--- config.mk ---
export PLATFORM = ihp-sg13g2
export DESIGN_NAME = result_writeback_flat
export DESIGN_NICKNAME = d
export VERILOG_FILES = /design/src/rtl/result_writeback_if.sv /design/src/rtl/result_writeback.sv /design/src/flat_wrapper.sv
export SDC_FILE = /design/constraint.sdc
export NUM_CORES = 1
export LEC_CHECK = 0
export ABC_AREA = 1
export BUFFER_PORTS_ARGS = -buffer_cell sg13g2_buf_2
export CORE_MARGIN = 20
export CORE_UTILIZATION = 60
export CTS_BUF_LIST = sg13g2_buf_4
export CTS_CLUSTER_SIZE = 5
export DETAILED_ROUTE_END_ITERATION = 8
export PLACE_DENSITY = 0.95
export SYNTH_ARGS = -nofsm -noshare
export SYNTH_HDL_FRONTEND = slang
export SYNTH_SLANG_ARGS = --single-unit
--- constraint.sdc ---
create_clock -name CLK -period 5.15 [get_ports CLK]
set_input_delay 0.7725 -clock CLK [delete_from_list [all_inputs] [get_ports CLK]]
set_output_delay 0.7725 -clock CLK [all_outputs]
set_load 0.03 [all_outputs]
--- src/rtl/result_writeback_if.sv ---
// Store-path bundle between the control unit (master) and the writeback engine (slave),
// carrying the operation request, the four PE result words and the BRAM port B signals.
interface result_writeback_if #(
    parameter int DATA_W = 32,
    parameter int ADDR_W = 32
);
    logic              WB_START;
    logic [ADDR_W-1:0] BASE_ADDR;
    logic [3:0]        PE_MASK;
    logic              ADDR_MODE;
    logic [DATA_W-1:0] PE_DOUT_0;
    logic [DATA_W-1:0] PE_DOUT_1;
    logic [DATA_W-1:0] PE_DOUT_2;
    logic [DATA_W-1:0] PE_DOUT_3;
    logic [ADDR_W-1:0] addrb;
    logic [DATA_W-1:0] dinb;
    logic              enb;
    logic [3:0]        web;
    logic              STORE_BUSY;
    logic              STORE_DONE;

    modport master (
        output WB_START, BASE_ADDR, PE_MASK, ADDR_MODE,
        output PE_DOUT_0, PE_DOUT_1, PE_DOUT_2, PE_DOUT_3,
        input  addrb, dinb, enb, web, STORE_BUSY, STORE_DONE
    );

    modport slave (
        input  WB_START, BASE_ADDR, PE_MASK, ADDR_MODE,
        input  PE_DOUT_0, PE_DOUT_1, PE_DOUT_2, PE_DOUT_3,
        output addrb, dinb, enb, web, STORE_BUSY, STORE_DONE
    );
endinterface

--- src/rtl/result_writeback.sv ---
// Multi-word STORE engine: snapshots the PE results on start and writes the masked words
// to BRAM port B one per cycle in ascending PE order, then pulses STORE_DONE.
module result_writeback #(
    parameter int DATA_W = 32,
    parameter int ADDR_W = 32,
    parameter int NUM_PE = 4
) (
    input  logic              CLK,
    input  logic              RSTN,
    result_writeback_if.slave bus
);
    typedef enum logic [1:0] {IDLE, WRITE, DONE} state_t;

    state_t            r_state;
    logic [DATA_W-1:0] r_snap [NUM_PE];
    logic [3:0]        r_mask;
    logic [ADDR_W-1:0] r_base;
    logic              r_mode;
    logic [2:0]        r_wcnt;
    logic [ADDR_W-1:0] r_addrb;
    logic [DATA_W-1:0] r_dinb;
    logic              r_enb;
    logic [3:0]        r_web;
    logic              r_busy;
    logic              r_done;

    logic [DATA_W-1:0] w_inData [NUM_PE];
    logic [1:0]        w_startIdx;
    logic [1:0]        w_nextIdx;
    logic [ADDR_W-1:0] w_startAddr;
    logic [ADDR_W-1:0] w_nextAddr;

    function automatic logic [1:0] lowIdx(input logic [3:0] m);
        if (m[0])      return 2'd0;
        else if (m[1]) return 2'd1;
        else if (m[2]) return 2'd2;
        else           return 2'd3;
    endfunction

    assign w_inData[0] = bus.PE_DOUT_0;
    assign w_inData[1] = bus.PE_DOUT_1;
    assign w_inData[2] = bus.PE_DOUT_2;
    assign w_inData[3] = bus.PE_DOUT_3;

    // The first write is prepared on the start edge so every BRAM output comes straight from a flop.
    assign w_startIdx  = lowIdx(bus.PE_MASK);
    assign w_nextIdx   = lowIdx(r_mask);
    assign w_startAddr = bus.ADDR_MODE ? bus.BASE_ADDR + ADDR_W'(w_startIdx) : bus.BASE_ADDR;
    assign w_nextAddr  = r_mode ? r_base + ADDR_W'(w_nextIdx) : r_base + ADDR_W'(r_wcnt);

    always_ff @(posedge CLK or negedge RSTN) begin
        if (!RSTN) begin
            r_state <= IDLE;
            for (int i = 0; i < NUM_PE; i++) r_snap[i] <= '0;
            r_mask  <= '0;
            r_base  <= '0;
            r_mode  <= 1'b0;
            r_wcnt  <= '0;
            r_addrb <= '0;
            r_dinb  <= '0;
            r_enb   <= 1'b0;
            r_web   <= 4'h0;
            r_busy  <= 1'b0;
            r_done  <= 1'b0;
        end else begin
            case (r_state)
                IDLE: begin
                    r_addrb <= '0;
                    r_dinb  <= '0;
                    r_enb   <= 1'b0;
                    r_web   <= 4'h0;
                    r_busy  <= 1'b0;
                    r_done  <= 1'b0;
                    if (bus.WB_START) begin
                        for (int i = 0; i < NUM_PE; i++) r_snap[i] <= w_inData[i];
                        r_base <= bus.BASE_ADDR;
                        r_mode <= bus.ADDR_MODE;
                        r_busy <= 1'b1;
                        if (bus.PE_MASK != 4'h0) begin
                            r_state <= WRITE;
                            r_mask  <= bus.PE_MASK & ~(4'b0001 << w_startIdx);
                            r_wcnt  <= 3'd1;
                            r_addrb <= w_startAddr;
                            r_dinb  <= w_inData[w_startIdx];
                            r_enb   <= 1'b1;
                            r_web   <= 4'hF;
                        end else begin
                            r_state <= DONE;
                            r_mask  <= 4'h0;
                            r_wcnt  <= 3'd0;
                            r_done  <= 1'b1;
                        end
                    end
                end
                WRITE: begin
                    // r_mask holds the PEs still to be written after the one currently on the port.
                    if (r_mask != 4'h0) begin
                        r_mask  <= r_mask & ~(4'b0001 << w_nextIdx);
                        r_wcnt  <= r_wcnt + 3'd1;
                        r_addrb <= w_nextAddr;
                        r_dinb  <= r_snap[w_nextIdx];
                    end else begin
                        r_state <= DONE;
                        r_addrb <= '0;
                        r_dinb  <= '0;
                        r_enb   <= 1'b0;
                        r_web   <= 4'h0;
                        r_done  <= 1'b1;
                    end
                end
                DONE: begin
                    r_state <= IDLE;
                    r_busy  <= 1'b0;
                    r_done  <= 1'b0;
                end
                default: begin
                    r_state <= IDLE;
                    r_enb   <= 1'b0;
                    r_web   <= 4'h0;
                    r_busy  <= 1'b0;
                    r_done  <= 1'b0;
                end
            endcase
        end
    end

    assign bus.addrb      = r_addrb;
    assign bus.dinb       = r_dinb;
    assign bus.enb        = r_enb;
    assign bus.web        = r_web;
    assign bus.STORE_BUSY = r_busy;
    assign bus.STORE_DONE = r_done;
endmodule

--- src/flat_wrapper.sv ---
// flat-port wrapper written by rule: the top's interface ports become plain ports
module result_writeback_flat 
#(
    parameter int DATA_W = 32,
    parameter int ADDR_W = 32,
    parameter int NUM_PE = 4
)
  (CLK, RSTN, bus_WB_START, bus_BASE_ADDR, bus_PE_MASK, bus_ADDR_MODE, bus_PE_DOUT_0, bus_PE_DOUT_1, bus_PE_DOUT_2, bus_PE_DOUT_3, bus_addrb, bus_dinb, bus_enb, bus_web, bus_STORE_BUSY, bus_STORE_DONE);
  result_writeback_if #(.DATA_W(DATA_W), .ADDR_W(ADDR_W)) bus_i ();
  input  logic CLK;
  input  logic RSTN;
  input wire logic [$bits(bus_i.WB_START)-1:0] bus_WB_START;
  input wire logic [$bits(bus_i.BASE_ADDR)-1:0] bus_BASE_ADDR;
  input wire logic [$bits(bus_i.PE_MASK)-1:0] bus_PE_MASK;
  input wire logic [$bits(bus_i.ADDR_MODE)-1:0] bus_ADDR_MODE;
  input wire logic [$bits(bus_i.PE_DOUT_0)-1:0] bus_PE_DOUT_0;
  input wire logic [$bits(bus_i.PE_DOUT_1)-1:0] bus_PE_DOUT_1;
  input wire logic [$bits(bus_i.PE_DOUT_2)-1:0] bus_PE_DOUT_2;
  input wire logic [$bits(bus_i.PE_DOUT_3)-1:0] bus_PE_DOUT_3;
  output wire logic [$bits(bus_i.addrb)-1:0] bus_addrb;
  output wire logic [$bits(bus_i.dinb)-1:0] bus_dinb;
  output wire logic [$bits(bus_i.enb)-1:0] bus_enb;
  output wire logic [$bits(bus_i.web)-1:0] bus_web;
  output wire logic [$bits(bus_i.STORE_BUSY)-1:0] bus_STORE_BUSY;
  output wire logic [$bits(bus_i.STORE_DONE)-1:0] bus_STORE_DONE;
  assign bus_i.WB_START = bus_WB_START;
  assign bus_i.BASE_ADDR = bus_BASE_ADDR;
  assign bus_i.PE_MASK = bus_PE_MASK;
  assign bus_i.ADDR_MODE = bus_ADDR_MODE;
  assign bus_i.PE_DOUT_0 = bus_PE_DOUT_0;
  assign bus_i.PE_DOUT_1 = bus_PE_DOUT_1;
  assign bus_i.PE_DOUT_2 = bus_PE_DOUT_2;
  assign bus_i.PE_DOUT_3 = bus_PE_DOUT_3;
  assign bus_addrb = bus_i.addrb;
  assign bus_dinb = bus_i.dinb;
  assign bus_enb = bus_i.enb;
  assign bus_web = bus_i.web;
  assign bus_STORE_BUSY = bus_i.STORE_BUSY;
  assign bus_STORE_DONE = bus_i.STORE_DONE;
  result_writeback #(.DATA_W(DATA_W), .ADDR_W(ADDR_W), .NUM_PE(NUM_PE)) u_core (.CLK(CLK), .RSTN(RSTN), .bus(bus_i));
endmodule
==> flow_metrics.env, run 1 <==
export IMPL_tritoncts="built"
export IMPL_netSwitchingFraction_pct=29.9
export IMPL_power_frac_comb_pct=32.5
export IMPL_yosys_area_top_type="dfrbpq_1"
export IMPL_wire_per_inst_um=28.5
export IMPL_ys_ff_latch=204
export IMPL_multi_input_logic_area_um2=8260
export IMPL_finClkSkew_ns=0.0156
export IMPL_synth_yosys_seq_area_share_pct=50.0
export IMPL_worst_pin_slew_ns=0.548
export IMPL_maximum_clock_frequency_mhz=273
export IMPL_cts_root_buf="buf_4"
export IMPL_cts_reportedPaths_clkPinSlew_ns=0.04
export IMPL_clock_share_of_power_pct=12.5
export IMPL_layout_worst_path_cycle_share_pct=71.2
export IMPL_unrepaired_setup_endpoints_after_global_routing="false"
export IMPL_yosysTopAreaCellShare_pct=50.0
export IMPL_largest_net_degree_at_the_start_of_global_routing=9
export IMPL_post_synth_inst_count=1295
export IMPL_grt_overflow_total=0
export IMPL_number_of_port_buffers=238
export IMPL_wire_length_of_the_first_global_routing_pass_um=71700
export IMPL_die_width_um=222
export IMPL_n_antenna_cell=0
export IMPL_numCtsBuffers=50
export IMPL_dpl_hpwl_um=38200
export IMPL_insertion_delay_ns=0.37
export IMPL_synth_area_mux_share_pct=6.81
export IMPL_maxCapViolCount=0
export IMPL_synth_ff_type="dfrbpq_1"
export IMPL_post_cts_setup_buffers=0
export IMPL_ctsResizeCount=0
export IMPL_antenna_violations_before_repair=0
export IMPL_antenna_violating_nets_post_route=0
export IMPL_via_count_of_the_first_global_routing_pass=10460
export IMPL_global_route_usage_total_pct=12.3
export IMPL_critical_path_top_delay_family="simple AND/OR/NAND/NOR gates"
export IMPL_syn_mean_instance_area_um2=15.4
export IMPL_ir_worst_vdd_v=0.00708
export IMPL_slew_headroom_pct=78.2
export IMPL_clockBufferDepth=3
export IMPL_gp_congestion=0.576
export IMPL_library_cell_with_the_highest_instance_count_after_synthesis="dfrbpq_1"
export IMPL_p_per_area_nw_per_um2=268
export IMPL_htreeDepth=3
export IMPL_cp_num_buf_inv=4
export IMPL_crit_path_start_kind="primary input"
export IMPL_hold_viol=0
export IMPL_cts_hold_fix_buffers=0
export IMPL_synthDistinctLibCells=32
export IMPL_switching_power_uw=1880
export IMPL_critPathCaptureType="register"
export IMPL_clkSinkCount=204
export IMPL_xor_xnor_share_of_the_synthesized_area_pct=0.436
export IMPL_area_growth_syn_to_layout_pct=16.9
export IMPL_firstDrtPassIters=4
export IMPL_proportion_of_layout_cells_with_a_drive_suffix_above_1_pct=19.4
export IMPL_core_area_um2=32300
export IMPL_crit_slowest_cell="a21oi_1"
export IMPL_floorplan_tapcells=0
export IMPL_synth_compound_gate_area_share_pct=15.1
export IMPL_synth_commonest_cells="204 x dfrbpq_1, 190 x inv_1, 168 x nand2_1"
export IMPL_via_count_of_the_routed_design=10712
export IMPL_drtIter0Drc=726
export IMPL_intPower_uw=4390
export IMPL_fill_cells=1451
export IMPL_totalNegativeSetupSlack_ns=0
export IMPL_rows=47
export IMPL_ff_latch_area_um2=9990
export IMPL_worstPathMaxFanout=8
export IMPL_synth_warning_count=1
export IMPL_pins_over_their_fanout_limit=0
export IMPL_sum_of_routed_wire_length_over_all_layers_um=47000
export IMPL_finalNonFillerCells=1648
export IMPL_worst_path_largest_cell_delay_ns=0.27
export IMPL_finalNetCount=1810
export IMPL_synth_comb_area_leader="simple AND/OR/NAND/NOR gates"
export IMPL_drc_errors_left=0
export IMPL_outcome="completed"
export IMPL_initial_utilization_pct=61.8
export IMPL_crit_arrival_ns=3.91
export IMPL_net_count_after_synthesis=1463
export IMPL_floorplan_die_height_um=222
export IMPL_dp_cells=1590
export IMPL_critical_path_required_ns=5.39
export IMPL_flop_pwr_share_pct=55.1
export IMPL_final_max_slew_violation_count=0
export IMPL_die_area_um2=49500
export IMPL_power_leakage_uw=0.707
export IMPL_pin_count=239
export IMPL_worstSetupPathType="primary input to register"
export IMPL_yosys_area_share_simple_pct=18.9
export IMPL_period_needed_ns=3.67
export IMPL_layout_core_utilization_pct=72.3
export IMPL_post_drt_via_cell_ratio=6.50
export IMPL_class_of_the_tightest_hold_or_removal_check="register to register"
export IMPL_netlist_area_um2=20000
export IMPL_synth_area_top_cells="dfrbpq_1 50%, mux2_1 6.8%, nand2_1 6.1%, inv_1 5.2%, a221oi_1 4.2%"
export IMPL_setup_violations_final=0
[state kept, by name, indices dropped and copies added (netlist names)]
| signal | count |
|---|---|
| u_core.r_snap | 96 |
| u_core.r_mask | 3 |
| u_core.bus.dinb | 32 |
| u_core.r_base | 32 |
| u_core.bus.web | 1 |
| u_core.r_mode | 1 |
| u_core.bus.STORE_BUSY | 1 |
| u_core.r_state | 2 |
| u_core.r_wcnt | 3 |
| u_core.bus.addrb | 32 |
| u_core.bus.STORE_DONE | 1 |
[layout make-up]
class / instances / area share (%)
Clock buffer: 57 / 3.54
Clock inverter: 1 / 0.0233
Inverter: 194 / 4.63
Multi-Input combinational cell: 812 / 35.4
Sequential cell: 204 / 42.8
Timing Repair Buffer: 380 / 13.7
[placed cells by master, fill, tap and decap left out, drive strengths merged]
| cell | count |
|---|---|
| or3 | 1 |
| inv | 195 |
| nor2 | 112 |
| buf | 437 |
| a21oi | 81 |
| o21ai | 79 |
| a21o | 5 |
| nand3b | 30 |
| nand3 | 66 |
| a22oi | 61 |
| mux2 | 75 |
| nand4 | 9 |
| dfrbpq | 204 |
| xnor2 | 6 |
| nand2 | 175 |
| nor4 | 7 |
| and3 | 3 |
| nand2b | 16 |
| nor2b | 5 |
| nor3 | 23 |
| a221oi | 58 |
[tightest hold or removal path, delay by kind of cell, from the launching register on]
kind            cells  cell delay [ns]
compound gates      1             0.04
flops               1             0.18
simple gates        1             0.04
[per-layer routing]
| layer | global-route usage [%] | wire length (um) | vias to the layer above |
|---|---|---|---|
| Metal1 | - | - | 5231 |
| Metal3 | 18.1 | 19600 | 615 |
| Metal5 | 0 | 48 | - |
| Metal2 | 32.4 | 23700 | 4861 |
| Metal4 | 0.529 | 3700 | 5 |
[per-stage QoR]
step | worst slack (ns) | area [um2] | hold WS (ns) | total power [uW]
final | 1.48 | 23400 | 0.291 | 6270
after global routing | 1.18 | 23400 | 0.301 | 6570
after CTS | 1.61 | 23400 | 0.293 | 6250
after detailed placement | 1.25 | 22500 | 0.280 | 5480
after global placement | 1.41 | 22500 | 0.283 | 5370
after floorplan | 1.94 | 20000 | 0.276 | 4770
[cell families after synthesis]
kind of cell              after synthesis
muxes                                  75
DFF                                   204
AOI/OAI and AO/OA                     284
and+or+nand+nor                       447
buffers and inverters                 279
xor gates and xnor gates                6
[power by group through the flow]
stage / combinational [uW] / sequential, uW / clock [uW]
floorplan: 1150 / 3610 / 0
global placement: 1920 / 3440 / 0
detailed placement: 2010 / 3470 / 0
CTS: 2020 / 3450 / 778
global route: 2230 / 3500 / 844
finish: 2030 / 3450 / 782
[final timing paths]
kind                            slack [ns]                            start  depth (start not counted)                               end
max in group asynchronous             3.06                             RSTN                          7   u_core.bus.dinb[13]$_DFFE_PN0P_
worst max register to register        1.59     u_core.r_mask[1]$_DFFE_PN0P_                         22  u_core.bus.addrb[31]$_DFFE_PN0P_
worst max-delay path                  1.48                   bus_PE_MASK[0]                         30  u_core.bus.addrb[25]$_DFFE_PN0P_
worst min register to register        0.29  u_core.bus.addrb[7]$_DFFE_PN0P_                          2   u_core.bus.addrb[7]$_DFFE_PN0P_
min in group asynchronous             0.66                             RSTN                          1     u_core.r_snap[31]$_DFFE_PN0P_
worst min-delay path                  0.29  u_core.bus.addrb[7]$_DFFE_PN0P_                          2   u_core.bus.addrb[7]$_DFFE_PN0P_
Power figures use the tool's default switching activity.
==> run 2: changes to the inputs <==
--- a/config.mk
+++ b/config.mk
@@ -8,11 +8,11 @@
 export ABC_AREA = 1
 export BUFFER_PORTS_ARGS = -buffer_cell sg13g2_buf_2
 export CORE_MARGIN = 20
-export CORE_UTILIZATION = 60
+export CORE_UTILIZATION = 56
 export CTS_BUF_LIST = sg13g2_buf_4
 export CTS_CLUSTER_SIZE = 5
 export DETAILED_ROUTE_END_ITERATION = 8
-export PLACE_DENSITY = 0.95
+export PLACE_DENSITY = 0.9
 export SYNTH_ARGS = -nofsm -noshare
 export SYNTH_HDL_FRONTEND = slang
 export SYNTH_SLANG_ARGS = --single-unit
==> constraint.sdc (replaced) <==
create_clock -name CLK -period 3.7 [get_ports CLK]
set_input_delay 0.555 -clock CLK [delete_from_list [all_inputs] [get_ports CLK]]
set_output_delay 0.555 -clock CLK [all_outputs]
set_load 0.03 [all_outputs]
==> flow_metrics.env, run 2 (synthesized netlist as in run 1, its figures left out) <==
export IMPL_outcome="completed"
export IMPL_drc_errors_left=0
export IMPL_proportion_of_layout_cells_with_a_drive_suffix_above_1_pct=19.4
export IMPL_period_needed_ns=3.23
export IMPL_grt_overflow_total=0
export IMPL_hold_viol=0
export IMPL_die_area_um2=52400
export IMPL_n_antenna_cell=0
export IMPL_pin_count=239
export IMPL_final_common_cell="buf_2"
export IMPL_floorplan_tapcells=0
export IMPL_via_count_of_the_routed_design=10474
export IMPL_cp_num_buf_inv=1
export IMPL_post_drt_via_cell_ratio=6.32
export IMPL_worst_path_largest_cell_delay_ns=0.28
export IMPL_maximum_clock_frequency_mhz=310
export IMPL_worst_pin_slew_ns=0.514
export IMPL_sum_of_routed_wire_length_over_all_layers_um=46500
export IMPL_final_max_slew_violation_count=0
export IMPL_unrepaired_setup_endpoints_after_global_routing="false"
export IMPL_place_ws_ns=0.243
export IMPL_floorplan_die_height_um=229
export IMPL_postLayoutSetupSlackWorst_ns=0.470
export IMPL_core_area_um2=34900
export IMPL_layout_worst_path_cycle_share_pct=87.3
export IMPL_rows=49
export IMPL_worstPathMaxFanout=5
export IMPL_firstDrtPassIters=5
export IMPL_pins_over_their_fanout_limit=0
export IMPL_tritoncts="built"
export IMPL_wire_per_inst_um=28.1
export IMPL_ctsResizeCount=0
export IMPL_crit_path_start_kind="register"
export IMPL_critical_path_required_ns=3.95
export IMPL_largest_net_degree_at_the_start_of_global_routing=9
export IMPL_dpl_hpwl_um=37900
export IMPL_crit_chain="inv_4, nand2_1, nand2_2, nor2_2, nand2_2, nand3_1, nand4_1, nor3_2, nand4_1, nor3_2, nand4_1, nor3_2, nand4_1, nor3_2, nand4_1, nor3_2, nand3_1, nor2b_1, nand2_1, nand3_1, a21oi_2"
export IMPL_cts_reportedPaths_clkPinSlew_ns=0.04
export IMPL_numCtsBuffers=51
export IMPL_clkSinkCount=204
export IMPL_totalNegativeSetupSlack_ns=0
export IMPL_critical_path_top_delay_family="simple AND/OR/NAND/NOR gates"
export IMPL_power_leakage_uw=0.859
export IMPL_drtIter0Drc=668
export IMPL_gp_congestion=0.569
export IMPL_htreeDepth=3
export IMPL_route_metal4_wl_um=3220
export IMPL_cts_root_buf="buf_4"
export IMPL_cts_hold_fix_buffers=0
export IMPL_largest_reg_flops=96
export IMPL_class_of_the_tightest_hold_or_removal_check="register to register"
export IMPL_area_growth_syn_to_layout_pct=17.2
export IMPL_finClkSkew_ns=0.0186
export IMPL_layout_core_utilization_pct=67.0
export IMPL_p_per_area_nw_per_um2=372
export IMPL_setup_violations_final=0
export IMPL_layout_cells_most_common_list="239 x buf_2, 204 x dfrbpq_1, 196 x inv_1"
export IMPL_number_of_port_buffers=238
export IMPL_wire_length_of_the_first_global_routing_pass_um=71200
export IMPL_worstSetupPathType="register to register"
export IMPL_antenna_violations_before_repair=0
export IMPL_crit_arrival_ns=3.48
export IMPL_route_layer_metal2_wl_um=23200
export IMPL_die_width_um=229
export IMPL_finalNetCount=1815
export IMPL_wl_metal3_um=20100
export IMPL_ir_worst_vdd_v=0.00575
export IMPL_crit_slowest_cell="nand4_1"
export IMPL_max_flop_register="u_core.r_snap"
export IMPL_timing_hold_ws_ns=0.292
export IMPL_post_cts_setup_buffers=0
export IMPL_fill_cells=1689
export IMPL_slew_headroom_pct=79.5
export IMPL_via_count_of_the_first_global_routing_pass=10450
export IMPL_maxCapViolCount=0
export IMPL_critPathCaptureType="register"
export IMPL_global_route_usage_total_pct=11.6
export IMPL_insertion_delay_ns=0.37
export IMPL_initial_utilization_pct=57.2
export IMPL_antenna_violating_nets_post_route=0
export IMPL_clockBufferDepth=3
==> run 2: changes by cell type in the layout (fill, tap and decap cells not counted), sizes merged <==
cell	previous run	this run
buf	437	441
inv	195	200
==> run 2: metal layers <==
layer   part of all wire, %  track usage, %  vias up
Metal1                    -               -     5271
Metal2                   50            29.2     4734
Metal3                   43            17.8      465
Metal4                  6.9           0.910        4
Metal5                0.024               0        -
==> run 2: worst paths after layout <==
path / startpoint / endpoint / slack [ns] / cells after the start
worst max-delay path: u_core.r_mode$_DFFE_PN0P_ / u_core.bus.addrb[31]$_DFFE_PN0P_ / 0.47 / 21
worst min-delay path: u_core.bus.addrb[7]$_DFFE_PN0P_ / u_core.bus.addrb[7]$_DFFE_PN0P_ / 0.29 / 2
worst max register to register: u_core.r_mode$_DFFE_PN0P_ / u_core.bus.addrb[31]$_DFFE_PN0P_ / 0.47 / 21
worst min register to register: u_core.bus.addrb[7]$_DFFE_PN0P_ / u_core.bus.addrb[7]$_DFFE_PN0P_ / 0.29 / 2
max in group asynchronous: RSTN / u_core.bus.dinb[13]$_DFFE_PN0P_ / 2.27 / 5
min in group asynchronous: RSTN / u_core.r_snap[65]$_DFFE_PN0P_ / 0.46 / 1
==> run 2: layout make-up <==
class                   count  area, um2  area share, %
flip-flops and latches    204       9990           42.7
multi-input cells         812       8260           35.3
repair buffers            384       3220           13.8
inverters                 194       1080           4.62
clock buffers              57        827           3.53
clock inverters             6       32.7          0.139
==> run 2: tightest hold or removal path, cell delays in order (launching register included) <==
cell	delay (ns)
dfrbpq_1	0.18
nand2_1	0.04
o21ai_1	0.04
==> run 2: report_power, final <==
part / switching [uW] / internal [uW]
Clock: 533 / 567
Sequential: 356 / 4450
Combinational: 1700 / 1110
==> run 2: per-stage QoR <==
| step | instance area [um2] | std cells | power [uW] |
|---|---|---|---|
| after detailed placement | 22600 | 1594 | 7620 |
| final | 23400 | 1657 | 8710 |
| after global routing | 23400 | 1657 | 9160 |
| after global placement | 22600 | 1594 | 7490 |
| after CTS | 23400 | 1657 | 8710 |
| after floorplan | 20000 | 1295 | 6640 |
==> run 3: changes to the inputs <==
--- a/config.mk
+++ b/config.mk
@@ -5,7 +5,6 @@
 export SDC_FILE = /design/constraint.sdc
 export NUM_CORES = 1
 export LEC_CHECK = 0
-export ABC_AREA = 1
 export BUFFER_PORTS_ARGS = -buffer_cell sg13g2_buf_2
 export CORE_MARGIN = 20
 export CORE_UTILIZATION = 56
==> flow_metrics.env, run 3 <==
export IMPL_outcome="completed"
export IMPL_layout_cells_most_common_list="240 x buf_2, 204 x dfrbpq_1, 137 x buf_1"
export IMPL_htreeDepth=3
export IMPL_post_cts_setup_buffers=0
export IMPL_power_leakage_uw=0.896
export IMPL_via_count_of_the_routed_design=9696
export IMPL_slew_headroom_pct=77.3
export IMPL_crit_path_start_kind="register"
export IMPL_ctsResizeCount=0
export IMPL_clkSinkCount=204
export IMPL_rr_startpoint="u_core.r_state[1]$_DFFE_PN0P_"
export IMPL_synth_commonest_cells="204 x dfrbpq_1, 132 x mux2_1, 106 x o21ai_1"
export IMPL_firstDrtPassIters=4
export IMPL_global_route_usage_total_pct=11.2
export IMPL_final_cell_area_um2=22800
export IMPL_unrepaired_setup_endpoints_after_global_routing="false"
export IMPL_area_growth_syn_to_layout_pct=15.5
export IMPL_die_width_um=228
export IMPL_pins_over_their_fanout_limit=0
export IMPL_placed_area_um2=22000
export IMPL_layout_worst_path_cycle_share_pct=52.7
export IMPL_critical_path_reg2reg_endpoint="u_core.bus.addrb[19]$_DFFE_PN0P_"
export IMPL_ys_ff_latch=204
export IMPL_proportion_of_layout_cells_with_a_drive_suffix_above_1_pct=21.4
export IMPL_antenna_violations_before_repair=0
export IMPL_initial_utilization_pct=56.9
export IMPL_intPower_uw=6230
export IMPL_fill_cells=1639
export IMPL_die_area_um2=51900
export IMPL_sum_of_routed_wire_length_over_all_layers_um=45200
export IMPL_final_max_slew_violation_count=0
export IMPL_antenna_violating_nets_post_route=0
export IMPL_synth_ff_type="dfrbpq_1"
export IMPL_gp_congestion=0.548
export IMPL_cts_root_buf="buf_4"
export IMPL_whs_endpoint="u_core.bus.dinb[26]$_DFFE_PN0P_"
export IMPL_floorplan_tapcells=0
export IMPL_critical_path_required_ns=3.95
export IMPL_setup_slack_of_the_most_critical_reg_to_reg_path_ns=1.75
export IMPL_post_synth_inst_count=1096
export IMPL_maxCapViolCount=0
export IMPL_worst_pin_slew_ns=0.569
export IMPL_maximum_clock_frequency_mhz=513
export IMPL_largest_reg_flops=96
export IMPL_syn_mean_instance_area_um2=18.0
export IMPL_wire_per_inst_um=31.8
export IMPL_number_of_port_buffers=238
export IMPL_power_frac_comb_pct=31.7
export IMPL_worst_r2r_cell_count=10
export IMPL_finClkSkew_ns=0.0104
export IMPL_launching_instance_or_port_of_the_critical_path="u_core.r_state[1]$_DFFE_PN0P_"
export IMPL_netlist_area_um2=19800
export IMPL_synth_yosys_seq_area_share_pct=50.5
export IMPL_n_antenna_cell=0
export IMPL_net_count_after_synthesis=1264
export IMPL_synthDistinctLibCells=33
export IMPL_netSwitchingFraction_pct=28.5
export IMPL_cts_hold_fix_buffers=0
export IMPL_switching_power_uw=2490
export IMPL_wire_length_of_the_first_global_routing_pass_um=68200
export IMPL_floorplan_die_height_um=228
export IMPL_synth_area_top_cells="dfrbpq_1 51%, mux2_1 12%, o21ai_1 4.9%, a22oi_1 4.8%, a21oi_1 3.4%"
export IMPL_pin_count=239
export IMPL_worstPathMaxFanout=8
export IMPL_place_ws_ns=1.44
export IMPL_setup_violations_final=0
export IMPL_final_common_cell="buf_2"
export IMPL_totalNegativeSetupSlack_ns=0
export IMPL_largest_net_degree_at_the_start_of_global_routing=9
export IMPL_core_area_um2=34800
export IMPL_hold_path_startpoint="u_core.bus.dinb[26]$_DFFE_PN0P_"
export IMPL_clock_share_of_power_pct=12.5
export IMPL_worstSetupPathType="register to register"
export IMPL_numCtsBuffers=50
export IMPL_max_flop_register="u_core.r_snap"
export IMPL_p_per_area_nw_per_um2=382
export IMPL_library_cell_with_the_highest_instance_count_after_synthesis="dfrbpq_1"
export IMPL_yosysTopAreaCellShare_pct=50.5
export IMPL_grt_overflow_total=0
export IMPL_ir_worst_vdd_v=0.00408
export IMPL_synth_warning_count=1
export IMPL_yosys_area_top_type="dfrbpq_1"
export IMPL_drc_errors_left=0
export IMPL_flop_pwr_share_pct=55.8
export IMPL_clockBufferDepth=3
export IMPL_total_power_uw=8720
export IMPL_drtIter0Drc=643
export IMPL_hold_viol=0
export IMPL_via_count_of_the_first_global_routing_pass=9710
export IMPL_holdPathStages=2
export IMPL_class_of_the_tightest_hold_or_removal_check="register to register"
export IMPL_tritoncts="built"
export IMPL_finalNetCount=1584
export IMPL_critPathCaptureType="register"
export IMPL_insertion_delay_ns=0.38
export IMPL_post_drt_via_cell_ratio=6.82
export IMPL_crit_arrival_ns=2.20
export IMPL_rows=49
export IMPL_dpl_hpwl_um=36100
export IMPL_period_needed_ns=1.95
export IMPL_cts_reportedPaths_clkPinSlew_ns=0.04
export IMPL_postLayoutSetupSlackWorst_ns=1.75
## run 3: how the worst max path moves through the flow
stage                     cells past startpoint  slack, ns                               end
after global placement                       10       1.58  u_core.bus.addrb[19]$_DFFE_PN0P_
final                                        10       1.75  u_core.bus.addrb[19]$_DFFE_PN0P_
after CTS                                    10       1.73  u_core.bus.addrb[19]$_DFFE_PN0P_
after global routing                         10       1.56  u_core.bus.addrb[19]$_DFFE_PN0P_
after floorplan                              11       1.88  u_core.bus.addrb[29]$_DFFE_PN0P_
after detailed placement                     10       1.44  u_core.bus.addrb[19]$_DFFE_PN0P_
## run 3: metrics by stage
| stage | instances | hold WS [ns] | utilization, % |
|---|---|---|---|
| after detailed placement | 1364 | 0.286 | 63.3 |
| final | 1422 | 0.295 | 65.7 |
| after global routing | 1422 | 0.317 | 65.7 |
| after global placement | 1364 | 0.281 | 63.3 |
| after floorplan | 1096 | 0.284 | - |
| after CTS | 1422 | 0.298 | 65.7 |
## run 3: area by class of cell
type	count	area (um2)	area share, %
clock inverter	1	5.44	0.0238
timing repair buffer	377	3170	13.9
clock buffer	57	827	3.62
sequential	204	9990	43.7
inverter	48	261	1.14
multi-input combinational	735	8590	37.6
## run 3: kinds of logic (layout without fill, tap and decap cells)
logic type / after synthesis / count (layout) / share of synthesized area (%)
buffers and inverters: 157 / 483 / 6.05
muxes: 133 / 133 / 12.2
xor gates and xnor gates: 57 / 57 / 4.18
and+or+nand+nor: 233 / 233 / 10.7
DFF: 204 / 204 / 50.5
AOI/OAI and AO/OA: 312 / 312 / 16.3
## run 3: metal layers
layer	wire, um	up-vias	track usage [%]
Metal5	8	-	0
Metal4	2340	4	0.629
Metal3	20000	429	17.4
Metal2	22800	4515	27.9
Metal1	-	4748	-
## run 3: worst max-delay path, cell delays in order (launching register included)
cell,delay (ns)
dfrbpq_1,0.23
buf_1,0.18
nor2b_1,0.09
nor3_1,0.47
nand2b_1,0.22
buf_1,0.18
buf_1,0.13
nor3_1,0.11
mux2_1,0.12
a221oi_1,0.04
o21ai_1,0.05
## run 3: power groups by stage
stage / logic [uW] / registers, uW / clock network (uW)
2_1_floorplan: 1790 / 4980 / 0
3_3_place_gp: 2640 / 4860 / 0
3_5_place_dp: 2720 / 4890 / 0
4_1_cts: 2750 / 4860 / 1100
5_1_grt: 3000 / 4940 / 1190
6_report: 2760 / 4860 / 1090
